[src/rtl/pc_sequencer_pkg.sv]
// Shared definitions for the fetch-stage next-PC controller: state encoding,
// default vectors and target alignment helpers.
package pc_sequencer_pkg;

    typedef enum logic [1:0] {
        ST_RUN   = 2'd0,
        ST_DELAY = 2'd1,
        ST_HALT  = 2'd2
    } pc_state_t;

    localparam logic [31:0] DEFAULT_RESET_VECTOR = 32'h0000_0000;
    localparam logic [31:0] DEFAULT_EXC_VECTOR   = 32'h0000_0080;

    // Word-align a redirect target by clearing its two low bits.
    function automatic logic [31:0] align_target(input logic [31:0] t);
        return {t[31:2], 2'b00};
    endfunction

    // True when a redirect target is not word aligned.
    function automatic logic misaligned(input logic [31:0] t);
        return |t[1:0];
    endfunction

endpackage

[src/rtl/pc_sequencer_if.sv]
// Request/response bundle between decode/branch-resolve logic (master)
// and the next-PC controller (slave).
interface pc_sequencer_if;

    logic        Stall;
    logic        BranchTaken;
    logic [31:0] BranchTarget;
    logic        Jump;
    logic [31:0] JumpTarget;
    logic        Exception;
    logic        Halt;
    logic        Resume;
    logic [31:0] PCResult;
    logic [31:0] PCPlus4;
    logic [31:0] EPC;
    logic        FetchValid;
    logic        AlignErr;
    logic [1:0]  State;

    modport master (
        output Stall, BranchTaken, BranchTarget, Jump, JumpTarget,
               Exception, Halt, Resume,
        input  PCResult, PCPlus4, EPC, FetchValid, AlignErr, State
    );

    modport slave (
        input  Stall, BranchTaken, BranchTarget, Jump, JumpTarget,
               Exception, Halt, Resume,
        output PCResult, PCPlus4, EPC, FetchValid, AlignErr, State
    );

endinterface

[src/rtl/pc_sequencer_pc_reg.sv]
// 32-bit program counter register with load enable and asynchronous reset.
module pc_reg #(
    parameter logic [31:0] RESET_VALUE = '0
) (
    input  logic        clk,
    input  logic        rst,
    input  logic        en,
    input  logic [31:0] d,
    output logic [31:0] q
);

    // Load the next PC when enabled; reset forces the reset vector.
    always_ff @(posedge clk or posedge rst) begin
        if (rst) begin
            q <= RESET_VALUE;
        end else if (en) begin
            q <= d;
        end
    end

endmodule

[src/rtl/pc_sequencer.sv]
// Next-PC controller: selects sequential / branch / jump / exception fetch
// address, handles optional branch delay slot, stall and halt/resume, and
// captures EPC on exceptions.
module pc_sequencer
    import pc_sequencer_pkg::*;
#(
    parameter logic [31:0] RESET_VECTOR = DEFAULT_RESET_VECTOR,
    parameter logic [31:0] EXC_VECTOR   = DEFAULT_EXC_VECTOR,
    parameter int unsigned DELAY_SLOT   = 1
) (
    input  logic          Clk,
    input  logic          Reset,
    pc_sequencer_if.slave bus
);

    pc_state_t   state_q, state_d;
    logic [31:0] pc_q, pc_d, pc_plus4;
    logic [31:0] tgt_q, tgt_d;
    logic [31:0] epc_q, epc_d;
    logic [31:0] req_tgt;
    logic        pc_en;
    logic        ret_delay_q, ret_delay_d;
    logic        started_q;
    logic        aerr_q, aerr_d;
    logic        req, hold;

    pc_reg #(.RESET_VALUE(RESET_VECTOR)) u_pc_reg (
        .clk (Clk),
        .rst (Reset),
        .en  (pc_en),
        .d   (pc_d),
        .q   (pc_q)
    );

    assign pc_plus4 = pc_q + 32'd4;
    assign req      = bus.Jump | bus.BranchTaken;
    assign req_tgt  = bus.Jump ? bus.JumpTarget : bus.BranchTarget;
    // The first edge after reset only validates the fetch at RESET_VECTOR,
    // so the PC advances only once that fetch has actually been presented.
    assign hold     = bus.Stall | ~started_q;

    // Next-state, next-PC and target-latch selection by priority.
    always_comb begin
        state_d     = state_q;
        pc_en       = 1'b0;
        pc_d        = pc_q;
        tgt_d       = tgt_q;
        epc_d       = epc_q;
        ret_delay_d = ret_delay_q;
        aerr_d      = 1'b0;
        if (bus.Exception) begin
            pc_en       = 1'b1;
            pc_d        = EXC_VECTOR;
            epc_d       = pc_q;
            tgt_d       = '0;
            ret_delay_d = 1'b0;
            state_d     = ST_RUN;
        end else begin
            unique case (state_q)
                ST_HALT: begin
                    if (!bus.Halt && bus.Resume) begin
                        state_d = ret_delay_q ? ST_DELAY : ST_RUN;
                    end
                end
                ST_RUN, ST_DELAY: begin
                    if (bus.Halt) begin
                        // Remember whether a redirect is still owed on resume.
                        ret_delay_d = (state_q == ST_DELAY);
                        state_d     = ST_HALT;
                    end else if (!hold) begin
                        pc_en = 1'b1;
                        if (state_q == ST_DELAY) begin
                            pc_d    = tgt_q;
                            state_d = ST_RUN;
                        end else if (req) begin
                            aerr_d = misaligned(req_tgt);
                            if (DELAY_SLOT != 0) begin
                                pc_d    = pc_plus4;
                                tgt_d   = align_target(req_tgt);
                                state_d = ST_DELAY;
                            end else begin
                                pc_d = align_target(req_tgt);
                            end
                        end else begin
                            pc_d = pc_plus4;
                        end
                    end
                end
                default: state_d = ST_RUN;
            endcase
        end
    end

    // Control state, pending target, EPC and alignment pulse registers.
    always_ff @(posedge Clk or posedge Reset) begin
        if (Reset) begin
            state_q     <= ST_RUN;
            tgt_q       <= '0;
            epc_q       <= '0;
            ret_delay_q <= 1'b0;
            started_q   <= 1'b0;
            aerr_q      <= 1'b0;
        end else begin
            state_q     <= state_d;
            tgt_q       <= tgt_d;
            epc_q       <= epc_d;
            ret_delay_q <= ret_delay_d;
            started_q   <= 1'b1;
            aerr_q      <= aerr_d;
        end
    end

    assign bus.PCResult   = pc_q;
    assign bus.PCPlus4    = pc_plus4;
    assign bus.EPC        = epc_q;
    assign bus.FetchValid = started_q && (state_q != ST_HALT);
    assign bus.AlignErr   = aerr_q;
    assign bus.State      = state_q;

endmodule
[src/flat_wrapper.sv]
// flat-port wrapper written by rule: the top's interface ports become plain ports
module pc_sequencer_flat import pc_sequencer_pkg::*;
#(
    parameter logic [31:0] RESET_VECTOR = DEFAULT_RESET_VECTOR,
    parameter logic [31:0] EXC_VECTOR   = DEFAULT_EXC_VECTOR,
    parameter int unsigned DELAY_SLOT   = 1
)
  (Clk, Reset, bus_Stall, bus_BranchTaken, bus_BranchTarget, bus_Jump, bus_JumpTarget, bus_Exception, bus_Halt, bus_Resume, bus_PCResult, bus_PCPlus4, bus_EPC, bus_FetchValid, bus_AlignErr, bus_State);
  pc_sequencer_if bus_i ();
  input  logic Clk;
  input  logic Reset;
  input wire logic [$bits(bus_i.Stall)-1:0] bus_Stall;
  input wire logic [$bits(bus_i.BranchTaken)-1:0] bus_BranchTaken;
  input wire logic [$bits(bus_i.BranchTarget)-1:0] bus_BranchTarget;
  input wire logic [$bits(bus_i.Jump)-1:0] bus_Jump;
  input wire logic [$bits(bus_i.JumpTarget)-1:0] bus_JumpTarget;
  input wire logic [$bits(bus_i.Exception)-1:0] bus_Exception;
  input wire logic [$bits(bus_i.Halt)-1:0] bus_Halt;
  input wire logic [$bits(bus_i.Resume)-1:0] bus_Resume;
  output wire logic [$bits(bus_i.PCResult)-1:0] bus_PCResult;
  output wire logic [$bits(bus_i.PCPlus4)-1:0] bus_PCPlus4;
  output wire logic [$bits(bus_i.EPC)-1:0] bus_EPC;
  output wire logic [$bits(bus_i.FetchValid)-1:0] bus_FetchValid;
  output wire logic [$bits(bus_i.AlignErr)-1:0] bus_AlignErr;
  output wire logic [$bits(bus_i.State)-1:0] bus_State;
  assign bus_i.Stall = bus_Stall;
  assign bus_i.BranchTaken = bus_BranchTaken;
  assign bus_i.BranchTarget = bus_BranchTarget;
  assign bus_i.Jump = bus_Jump;
  assign bus_i.JumpTarget = bus_JumpTarget;
  assign bus_i.Exception = bus_Exception;
  assign bus_i.Halt = bus_Halt;
  assign bus_i.Resume = bus_Resume;
  assign bus_PCResult = bus_i.PCResult;
  assign bus_PCPlus4 = bus_i.PCPlus4;
  assign bus_EPC = bus_i.EPC;
  assign bus_FetchValid = bus_i.FetchValid;
  assign bus_AlignErr = bus_i.AlignErr;
  assign bus_State = bus_i.State;
  pc_sequencer #(.RESET_VECTOR(RESET_VECTOR), .EXC_VECTOR(EXC_VECTOR), .DELAY_SLOT(DELAY_SLOT)) u_core (.Clk(Clk), .Reset(Reset), .bus(bus_i));
endmodule
[config.mk]
export PLATFORM = asap7
export DESIGN_NAME = pc_sequencer_flat
export DESIGN_NICKNAME = d
export VERILOG_FILES = /design/src/rtl/pc_sequencer_pkg.sv /design/src/rtl/pc_sequencer_if.sv /design/src/rtl/pc_sequencer_pc_reg.sv /design/src/rtl/pc_sequencer.sv /design/src/flat_wrapper.sv
export SDC_FILE = /design/constraint.sdc
export NUM_CORES = 1
export LEC_CHECK = 0
export BUFFER_PORTS_ARGS = -buffer_cell BUFx2_ASAP7_75t_R
export CAP_MARGIN = 10
export CORE_AREA = 1 1 14.2 14.4
export CORNER = WC
export CTS_CLUSTER_DIAMETER = 40
export CTS_CLUSTER_SIZE = 40
export DETAILED_ROUTE_END_ITERATION = 8
export DIE_AREA = 0 0 15.2 15.4
export GPL_ROUTABILITY_DRIVEN = 0
export PLACE_DENSITY = 0.82
export REMOVE_ABC_BUFFERS = 1
export SLEW_MARGIN = 20
export SYNTH_ARGS = -nofsm -noshare
export SYNTH_HDL_FRONTEND = slang
export SYNTH_SLANG_ARGS = --single-unit
export TNS_END_PERCENT = 20
[constraint.sdc]
# times in ps, capacitances in fF
create_clock -name Clk -period 622 [get_ports Clk]
set_input_delay 186.6 -clock Clk [delete_from_list [all_inputs] [get_ports Clk]]
set_output_delay 186.6 -clock Clk [all_outputs]
set_load 5 [all_outputs]
After elaboration in Yosys (flattened, before gate mapping)

Cells that the tools add are included.

Logic and storage cells: 66
Register bits: 101
Input port bits: 72

Mux-type cells: 33
Bitwise operators: 3
Reductions and logical operators: 13
Equality and inequality tests: 9
$add $sub $neg: 1

Operators with widths:

| kind                  | count |
|---|---|
| $mux 32               | 12 |
| $add 32x3->32 const B | 1 |
| $mux 1                | 14 |
| $mux 2                | 6 |
| $ne 2x2->1 const B    | 4 |
| $reduce_bool 2->1     | 3 |
| $ne 5x3->1 const B    | 1 |
| $reduce_and 5->1      | 1 |
| $ne 4x4->1 const B    | 1 |
| $pmux 2 s2            | 1 |
| $reduce_and 4->1      | 1 |
| $reduce_or 2->1       | 2 |
| $ne 3x2->1 const B    | 1 |
| $reduce_and 3->1      | 1 |
| $eq 2x1->1 const B    | 1 |
| $eq 2x2->1 const B    | 1 |
| $logic_and 1x1->1     | 2 |
| $logic_not 2->1       | 1 |
| $or 1x1->1            | 2 |
| $reduce_and 2->1      | 1 |
| $logic_not 1->1       | 1 |
| $not 1->1             | 1 |

Depth between registers and ports, before layout

Gate-level depths: netlist of the first run.

Depth after elaboration: 8
Depth in mapped cells: 9
Mapped depth without buffers: 5

By module

From an unflattened synthesis of the first run, not the netlist that was laid out.

Cell total of the unflattened synthesis: 830
Area total of the unflattened synthesis: 102.760 um2

By module, submodules not included:

| module       | instances | cells an instance | area an instance (um2) |
|---|---|---|---|
| pc_sequencer | 1         | 661               | 79.869 |
| pc_reg       | 1         | 169               | 22.891 |

Worst setup path before layout of the first run

Ideal clock, no wire load.

Kind: register to output
Start point: reg u_core.u_pc_reg.q[2]
End point: out bus_PCPlus4[22]
Data required time: 435.4 ps
Buffers on the path: 3
Arrival time: 505.9 ps
Cell stages (with the launch flop): 8
Slack: -70.5 ps
Cell sequence: DFFASRHQNx1 -> BUFx6f -> OR5x1 -> OR3x1 -> BUFx6f -> BUFx3 -> OR3x1 -> XNOR2x2

Cells in the longest elaborated chain, start to end: 1

Ends and longest elaborated chain:

| what                   | line                      | text |
|---|---|---|
| from (decl)            | pc_sequencer_pc_reg.sv:9  | `output logic [31:0] q` |
| from (signal assigned) | pc_sequencer_pc_reg.sv:15 | `q <= RESET_VALUE;` |
| from (signal assigned) | pc_sequencer_pc_reg.sv:17 | `q <= d;` |
| $add 32x3->32          | pc_sequencer.sv:35        | `assign pc_plus4 = pc_q + 32'd4;` |
| to (decl)              | flat_wrapper.sv:21        | `output wire logic [$bits(bus_i.PCPlus4)-1:0] bus_PCPlus4;` |

No other way between the ends.

Final worst setup path of the first run

Start point: reg u_core.u_pc_reg.q[6]
End point: out bus_PCPlus4[21]

The elaborated chain is that of the path after synthesis.

==> run metrics, run 1 <==
chip height=15.40 um; hold buffer count at CTS=0; Clk pin slew, worst setup/hold paths=44 ps; clk_skew=7.368 ps; Starting Density=47.96%; root buf cell=BUFx4; core area=173.6 um^2; Nets=950; Area Overhead vs Synth=24.54%; pwr dens=2316 mW/mm^2; Finished Layout Cells=981; Top Ports=172; CP endpoint kind=primary output; Final Hold Fails=0; H-tree levels=3; yosys warns=1; GRT overflow=0; Tmin final=714.3 ps; Routed Antenna Nets=0; cts bufs inserted=9; Die ar.=234.1 um^2; die width=15.20 um; global-route wire length before repair=2969 um; Synth Instances=635; Setup Crit Path Kind=flop to primary output; DP HPWL=1460 um; Tot GR Track Use=9.788%; RSZ-0062 raised after global routing=yes; crit path max fanout=13; First DRT Iteration DRCs=231; CP startpoint kind=flop; Fillers=911; Synth top area share=43.26%; total wire length=1879 um; via count=6,509; vias per inst=6.635; CP Data Arrival Time=528 ps; max-cap violations=0; Inst Count DP=957; clk sinks=95; drt pass-1 iters=4; CTS tree=built; area of the mapped netlist=83.25 um^2; commonest cells in the netlist=DFFASRHQNx1, INVx1, BUFx2; violated checks=setup timing; Avg Cell Area, Syn=0.1311 um^2; row count=49; vias in the first global route=5,979; fmax=1.400 GHz; largest net degree at the start of global routing=63; cell with the most instances after synthesis=DFFASRHQNx1; WL M2=641 um; I/O Buffers=165; highest metal used=M5; Yosys cell types=29; Worst slew margin=26.81%; Peak VDD IR=1.029 mV; period utilization=114.8%; antenna cell count=0; Clock Path Buffers=2; Synth Flop Type=DFFASRHQNx1; Lkg Pwr=1.249 uW; leading area contributor after synthesis=DFFASRHQNx1; wire per inst=1.915 um; top post-synthesis cells by area=DFFASRHQNx1, NAND2x1, BUFx2, AO21x1, OA211x2; Seq cells post-synth=95; outcome=complete, but fails checks; critical path required time=435 ps; layout cell share with drive strength beyond 1=42.24%; register area share after synthesis=43.26%; final setup TNS=-1603 ps; worst hold path class=flop to flop; M4 routed WL=222 um; r2r setup slk=119 ps; worst skew pair latency=96 ps; DR DRC count=0; Post-synth ARST share=100.0%; Worst Max-Slew Pin Slew=234.2 ps; final slew viol count=0; Final Worst Setup Slack=-92.32 ps; Setup-failing EPs final=25; M3 WL post-DR=905 um
cells in the final DEF, fill, tap and decap left out, drive strengths merged:
| cell type | n |
|---|---|
| AND2 | 40 |
| AND3 | 8 |
| AND4 | 4 |
| AO21 | 59 |
| AO221 | 2 |
| AO32 | 21 |
| AOI21 | 3 |
| AOI211 | 2 |
| BUF | 228 |
| DFFASRHQN | 95 |
| INV | 94 |
| NAND2 | 69 |
| NOR2 | 4 |
| OA21 | 32 |
| OA211 | 40 |
| OAI21 | 11 |
| OAI22 | 2 |
| OR2 | 4 |
| OR3 | 25 |
| OR4 | 12 |
| OR5 | 4 |
| TIEHI | 96 |
| TIELO | 6 |
| XNOR2 | 21 |
| XOR2 | 1 |
worst max-delay path: stages, from the launching register on:
cell	delay [ps]
DFFASRHQNx1	98
OR5x1	84
OR3x1	54
BUFx6f	37
OR5x1	76
XNOR2x2	50
BUFx6f	30
where the power goes:
group / internal [uW] / leakage, uW / switching (uW)
clock network: 26.0 / 0.0231 / 47.1
logic: 26.8 / 1.03 / 38.5
registers: 97.2 / 0.192 / 3.36
metal layers:
layer	vias to the layer above	GRT usage, %
M7	-	0
M6	0	0
M5	0	3.932
M4	123	2.935
M3	530	19.06
M2	3403	22.31
M1	2453	-
cell type report:
cell class	instances	area [um^2]	area share [%]
repair buffers	217	17.92	17.28
inverters	89	3.966	3.825
flip-flops and latches	95	36.01	34.74
clock buffers	11	1.064	1.027
multi-input cells	364	36.99	35.68
well taps	98	2.858	2.756
tie cells	102	4.461	4.303
clock inverters	5	0.4082	0.3938
cell families (layout without fill, tap and decap cells):
logic type / Yosys count / after routing / synth area share [%]
compound gates: 172 / 172 / 21.75
xor+xnor: 22 / 22 / 4.256
buf+inv: 174 / 322 / 12.35
flops: 95 / 95 / 43.26
other cells: 2 / 102 / 0.1051
simple gates: 170 / 170 / 18.28
what timing repair did:
item	in CTS	in global routing
gates resized for setup	71	10
pin swaps	6	6
setup buffers	4	4
endpoints found under the setup margin	25	28
cloned	0	0
final timing paths:
kind | start | endpoint | cells past startpoint
worst max-delay path | u_core.u_pc_reg.q[6] | bus_PCPlus4[21] | 6
worst min-delay path | u_core.u_pc_reg.q[31] | u_core.bus.EPC[31] | 2
worst max register to register | u_core.bus.State[1] | u_core.u_pc_reg.q[26] | 6
worst min register to register | u_core.u_pc_reg.q[31] | u_core.bus.EPC[31] | 2
max in group asynchronous | Reset | u_core.bus.EPC[22] | 3
min in group asynchronous | Reset | u_core.u_pc_reg.q[3] | 2
flip-flops by register name (all words and copies together), names as in the netlist:
| signal | count |
|---|---|
| u_core.bus.AlignErr | 1 |
| u_core.bus.EPC | 30 |
| u_core.bus.State | 2 |
| u_core.ret_delay_q | 1 |
| u_core.started_q | 1 |
| u_core.tgt_q | 30 |
| u_core.u_pc_reg.q | 30 |
metrics by stage:
| stage | total power, uW | area [um^2] | hold WS (ps) | worst slack (ps) | util (%) |
|---|---|---|---|---|---|
| floorplan | 148.7 | 81.25 | 98.89 | -159.9 | - |
| global placement | 168.4 | 99.68 | 103.0 | 7.707 | 57.42 |
| detailed placement | 168.9 | 99.68 | 103.8 | 8.280 | 57.42 |
| CTS | 240.2 | 103.1 | 102.5 | -94.50 | 59.41 |
| global route | 248.0 | 103.7 | 106.2 | -110.1 | 59.72 |
| finish | 240.1 | 103.7 | 102.1 | -92.32 | 59.72 |
(Power assumes the default switching activity.)
==> run 2, diff against run 1 <==
--- a/config.mk
+++ b/config.mk
@@ -7,12 +7,12 @@
 export LEC_CHECK = 0
 export BUFFER_PORTS_ARGS = -buffer_cell BUFx2_ASAP7_75t_R
 export CAP_MARGIN = 10
-export CORE_AREA = 1 1 14.2 14.4
+export CORE_AREA = 1 1 12.2 16.8
 export CORNER = WC
 export CTS_CLUSTER_DIAMETER = 40
 export CTS_CLUSTER_SIZE = 40
 export DETAILED_ROUTE_END_ITERATION = 8
-export DIE_AREA = 0 0 15.2 15.4
+export DIE_AREA = 0 0 13.2 17.8
 export GPL_ROUTABILITY_DRIVEN = 0
 export PLACE_DENSITY = 0.82
 export REMOVE_ABC_BUFFERS = 1
==> run metrics, run 2 (synthesized netlist as in run 1, its figures left out) <==
Final Worst Setup Slack=-94.70 ps (was -92.32 ps); Worst slew margin=36.33% (was 26.81%); crit path max fanout=13 (unchanged); chip height=17.80 um (was 15.40 um); Clock Path Buffers=2 (unchanged); Die ar.=235.0 um^2 (was 234.1 um^2); clk sinks=95 (unchanged); worst hold path class=flop to flop (unchanged); Nets=948 (was 950); cts bufs inserted=9 (unchanged); CP startpoint kind=flop (unchanged); largest net degree at the start of global routing=61 (was 63); Clk pin slew, worst setup/hold paths=41 ps (was 44 ps); row count=58 (was 49); Top Ports=172 (unchanged); combinational share of power=26.4% (was 27.6%); die width=13.20 um (was 15.20 um); cells along the critical path=OR5x1 > OR3x1 > BUFx6f > OR5x1 > XNOR2x2 > BUFx6f (unchanged); final setup TNS=-1645 ps (was -1603 ps); internal power=158.1 uW (was 149.9 uW); CTS tree=built (unchanged); worst skew pair latency=99 ps (was 96 ps); Peak VDD IR=1.467 mV (was 1.029 mV); period utilization=115.2% (was 114.8%); final slew viol count=0 (unchanged); Routed Antenna Nets=0 (unchanged); GRT overflow=0 (unchanged); sw frac=35.85% (was 37.04%); vias in the first global route=6,013 (was 5,979); CP Data Arrival Time=530 ps (was 528 ps); pwr dens=2380 mW/mm^2 (was 2316 mW/mm^2); First DRT Iteration DRCs=142 (was 231); Multi-input gate area=37.08 um^2 (was 36.99 um^2); Tmin final=716.7 ps (was 714.3 ps); CP max stage cell=DFFASRHQNx1 (unchanged); vias per inst=6.493 (was 6.635); Starting Density=47.79% (was 47.96%); H-tree levels=3 (unchanged); Area Overhead vs Synth=25.39% (was 24.54%); max-cap violations=0 (unchanged); RSZ-0062 raised after global routing=yes (unchanged); clk_skew=9.266 ps (was 7.368 ps); Final Hold Fails=0 (unchanged); DR DRC count=0 (unchanged); worst path buffer plus inverter count=2 (unchanged); register area=36.01 um^2 (unchanged); I/O Buffers=165 (unchanged); hold path endpoint=u_core.bus.EPC[9] (was u_core.bus.EPC[31]); Setup-failing EPs final=25 (unchanged); fmax=1.395 GHz (was 1.400 GHz); worst r2r path cells=6 (unchanged); core area=174.2 um^2 (was 173.6 um^2); critical path required time=435 ps (about the same); Fillers=944 (was 911); root buf cell=BUFx4 (unchanged); CP endpoint kind=primary output (unchanged); Psw=89.07 uW (was 88.93 uW); Seq pwr share=40.5% (was 41.9%); Worst Setup SP=u_core.u_pc_reg.q[5] (was u_core.u_pc_reg.q[6]); Clk pwr share=33.1% (was 30.4%); violated checks=setup timing (unchanged); Lkg Pwr=1.254 uW (was 1.249 uW); Top delay family on crit path=simple AND/OR/NAND/NOR gates (unchanged); reg2reg start=u_core.bus.State[1] (unchanged); layout cell share with drive strength beyond 1=42.11% (was 42.24%); min-delay src=u_core.bus.EPC[9] (was u_core.u_pc_reg.q[31]); DP HPWL=1458 um (was 1460 um); outcome=complete, but fails checks (unchanged); via count=6,474 (was 6,509); most common cell after layout, fill and taps aside=BUFx2 (unchanged); total wire length=1848 um (was 1879 um); Tot GR Track Use=9.645% (was 9.788%); antenna cell count=0 (unchanged); r2r setup slk=121 ps (was 119 ps); global-route wire length before repair=2929 um (was 2969 um); worst r2r dst=u_core.u_pc_reg.q[21] (was u_core.u_pc_reg.q[26]); Setup Crit Path Kind=flop to primary output (unchanged); drt pass-1 iters=4 (unchanged); most frequent cells in the layout=BUFx2, TIEHIx1, DFFASRHQNx1, INVx1, NAND2x1 (unchanged); Layout Utilization=59.93% (was 59.72%); Largest stage delay, worst path=99 ps (was 98 ps); Worst Max-Slew Pin Slew=203.7 ps (was 234.2 ps); Place WS=2.577 ps (was 8.280 ps); wire per inst=1.854 um (was 1.915 um); Hold Path Depth=2 (unchanged)
run 2: cell count changes in the layout (fill, tap and decap cells not counted), sizes merged:
cell / previous run / this run
BUF: 228 / 226
run 2: metal layers:
layer  routed length (um)  share of wire [%]  GRT usage (%)  vias to the layer above
M5                    119                6.4          4.234                        2
M1                      -                  -              -                     2449
M6                      0                  0              0                        0
M2                    609                 33          20.17                     3426
M3                    941                 51          20.23                      474
M4                    177                9.6          2.678                      123
M7                      0                  0              0                        -
run 2: area by class of cell:
type / instances / area share [%]
inverters: 89 / 3.799
flip-flops and latches: 95 / 34.50
well taps: 116 / 3.240
clock buffers: 11 / 1.271
multi-input cells: 364 / 35.52
tie cells: 102 / 4.274
clock inverters: 5 / 0.4469
repair buffers: 215 / 16.96
run 2: timing repair:
action	4_1_cts	5_1_grt
resized for setup	72	6
pin swaps	10	10
hold buffers	0	0
endpoints found under the setup margin	25	26
cloned	0	0
setup buffers	4	2
run 2: stage by stage:
stage | cell area [um^2] | total power, uW | std cells | hold slack (ps)
6_report | 104.4 | 248.4 | 997 | 103.1
5_1_grt | 104.4 | 257.6 | 997 | 105.6
4_1_cts | 104.1 | 249.1 | 995 | 103.3
3_5_place_dp | 100.2 | 168.7 | 975 | 104.1
3_3_place_gp | 100.2 | 168.1 | 975 | 101.4
2_1_floorplan | 81.25 | 148.7 | 650 | 98.89
run 2: worst reg2reg max path: cells and delay by family (launching register included):
family / cells / stage delay, ps
AOI/OAI and AO/OA: 2 / 97
and+or+nand+nor: 2 / 132
buffers and inverters: 2 / 128
DFF: 1 / 120
run 2: power by group through the flow:
stage | clock network, uW | logic (uW) | registers (uW)
CTS | 83.0 | 65.5 | 101
detailed placement | 0 | 65.2 | 104
global route | 87.6 | 69.1 | 101
global placement | 0 | 64.7 | 103
floorplan | 0 | 44.4 | 104
finish | 82.3 | 65.5 | 101
run 2: worst max path at each step:
stage,to,cells after the start
after floorplan,u_core.tgt_q[10],4
after global placement,bus_PCPlus4[30],6
after detailed placement,bus_PCPlus4[30],6
after CTS,bus_PCPlus4[21],6
after global routing,bus_PCPlus4[18],7
final,bus_PCPlus4[21],6
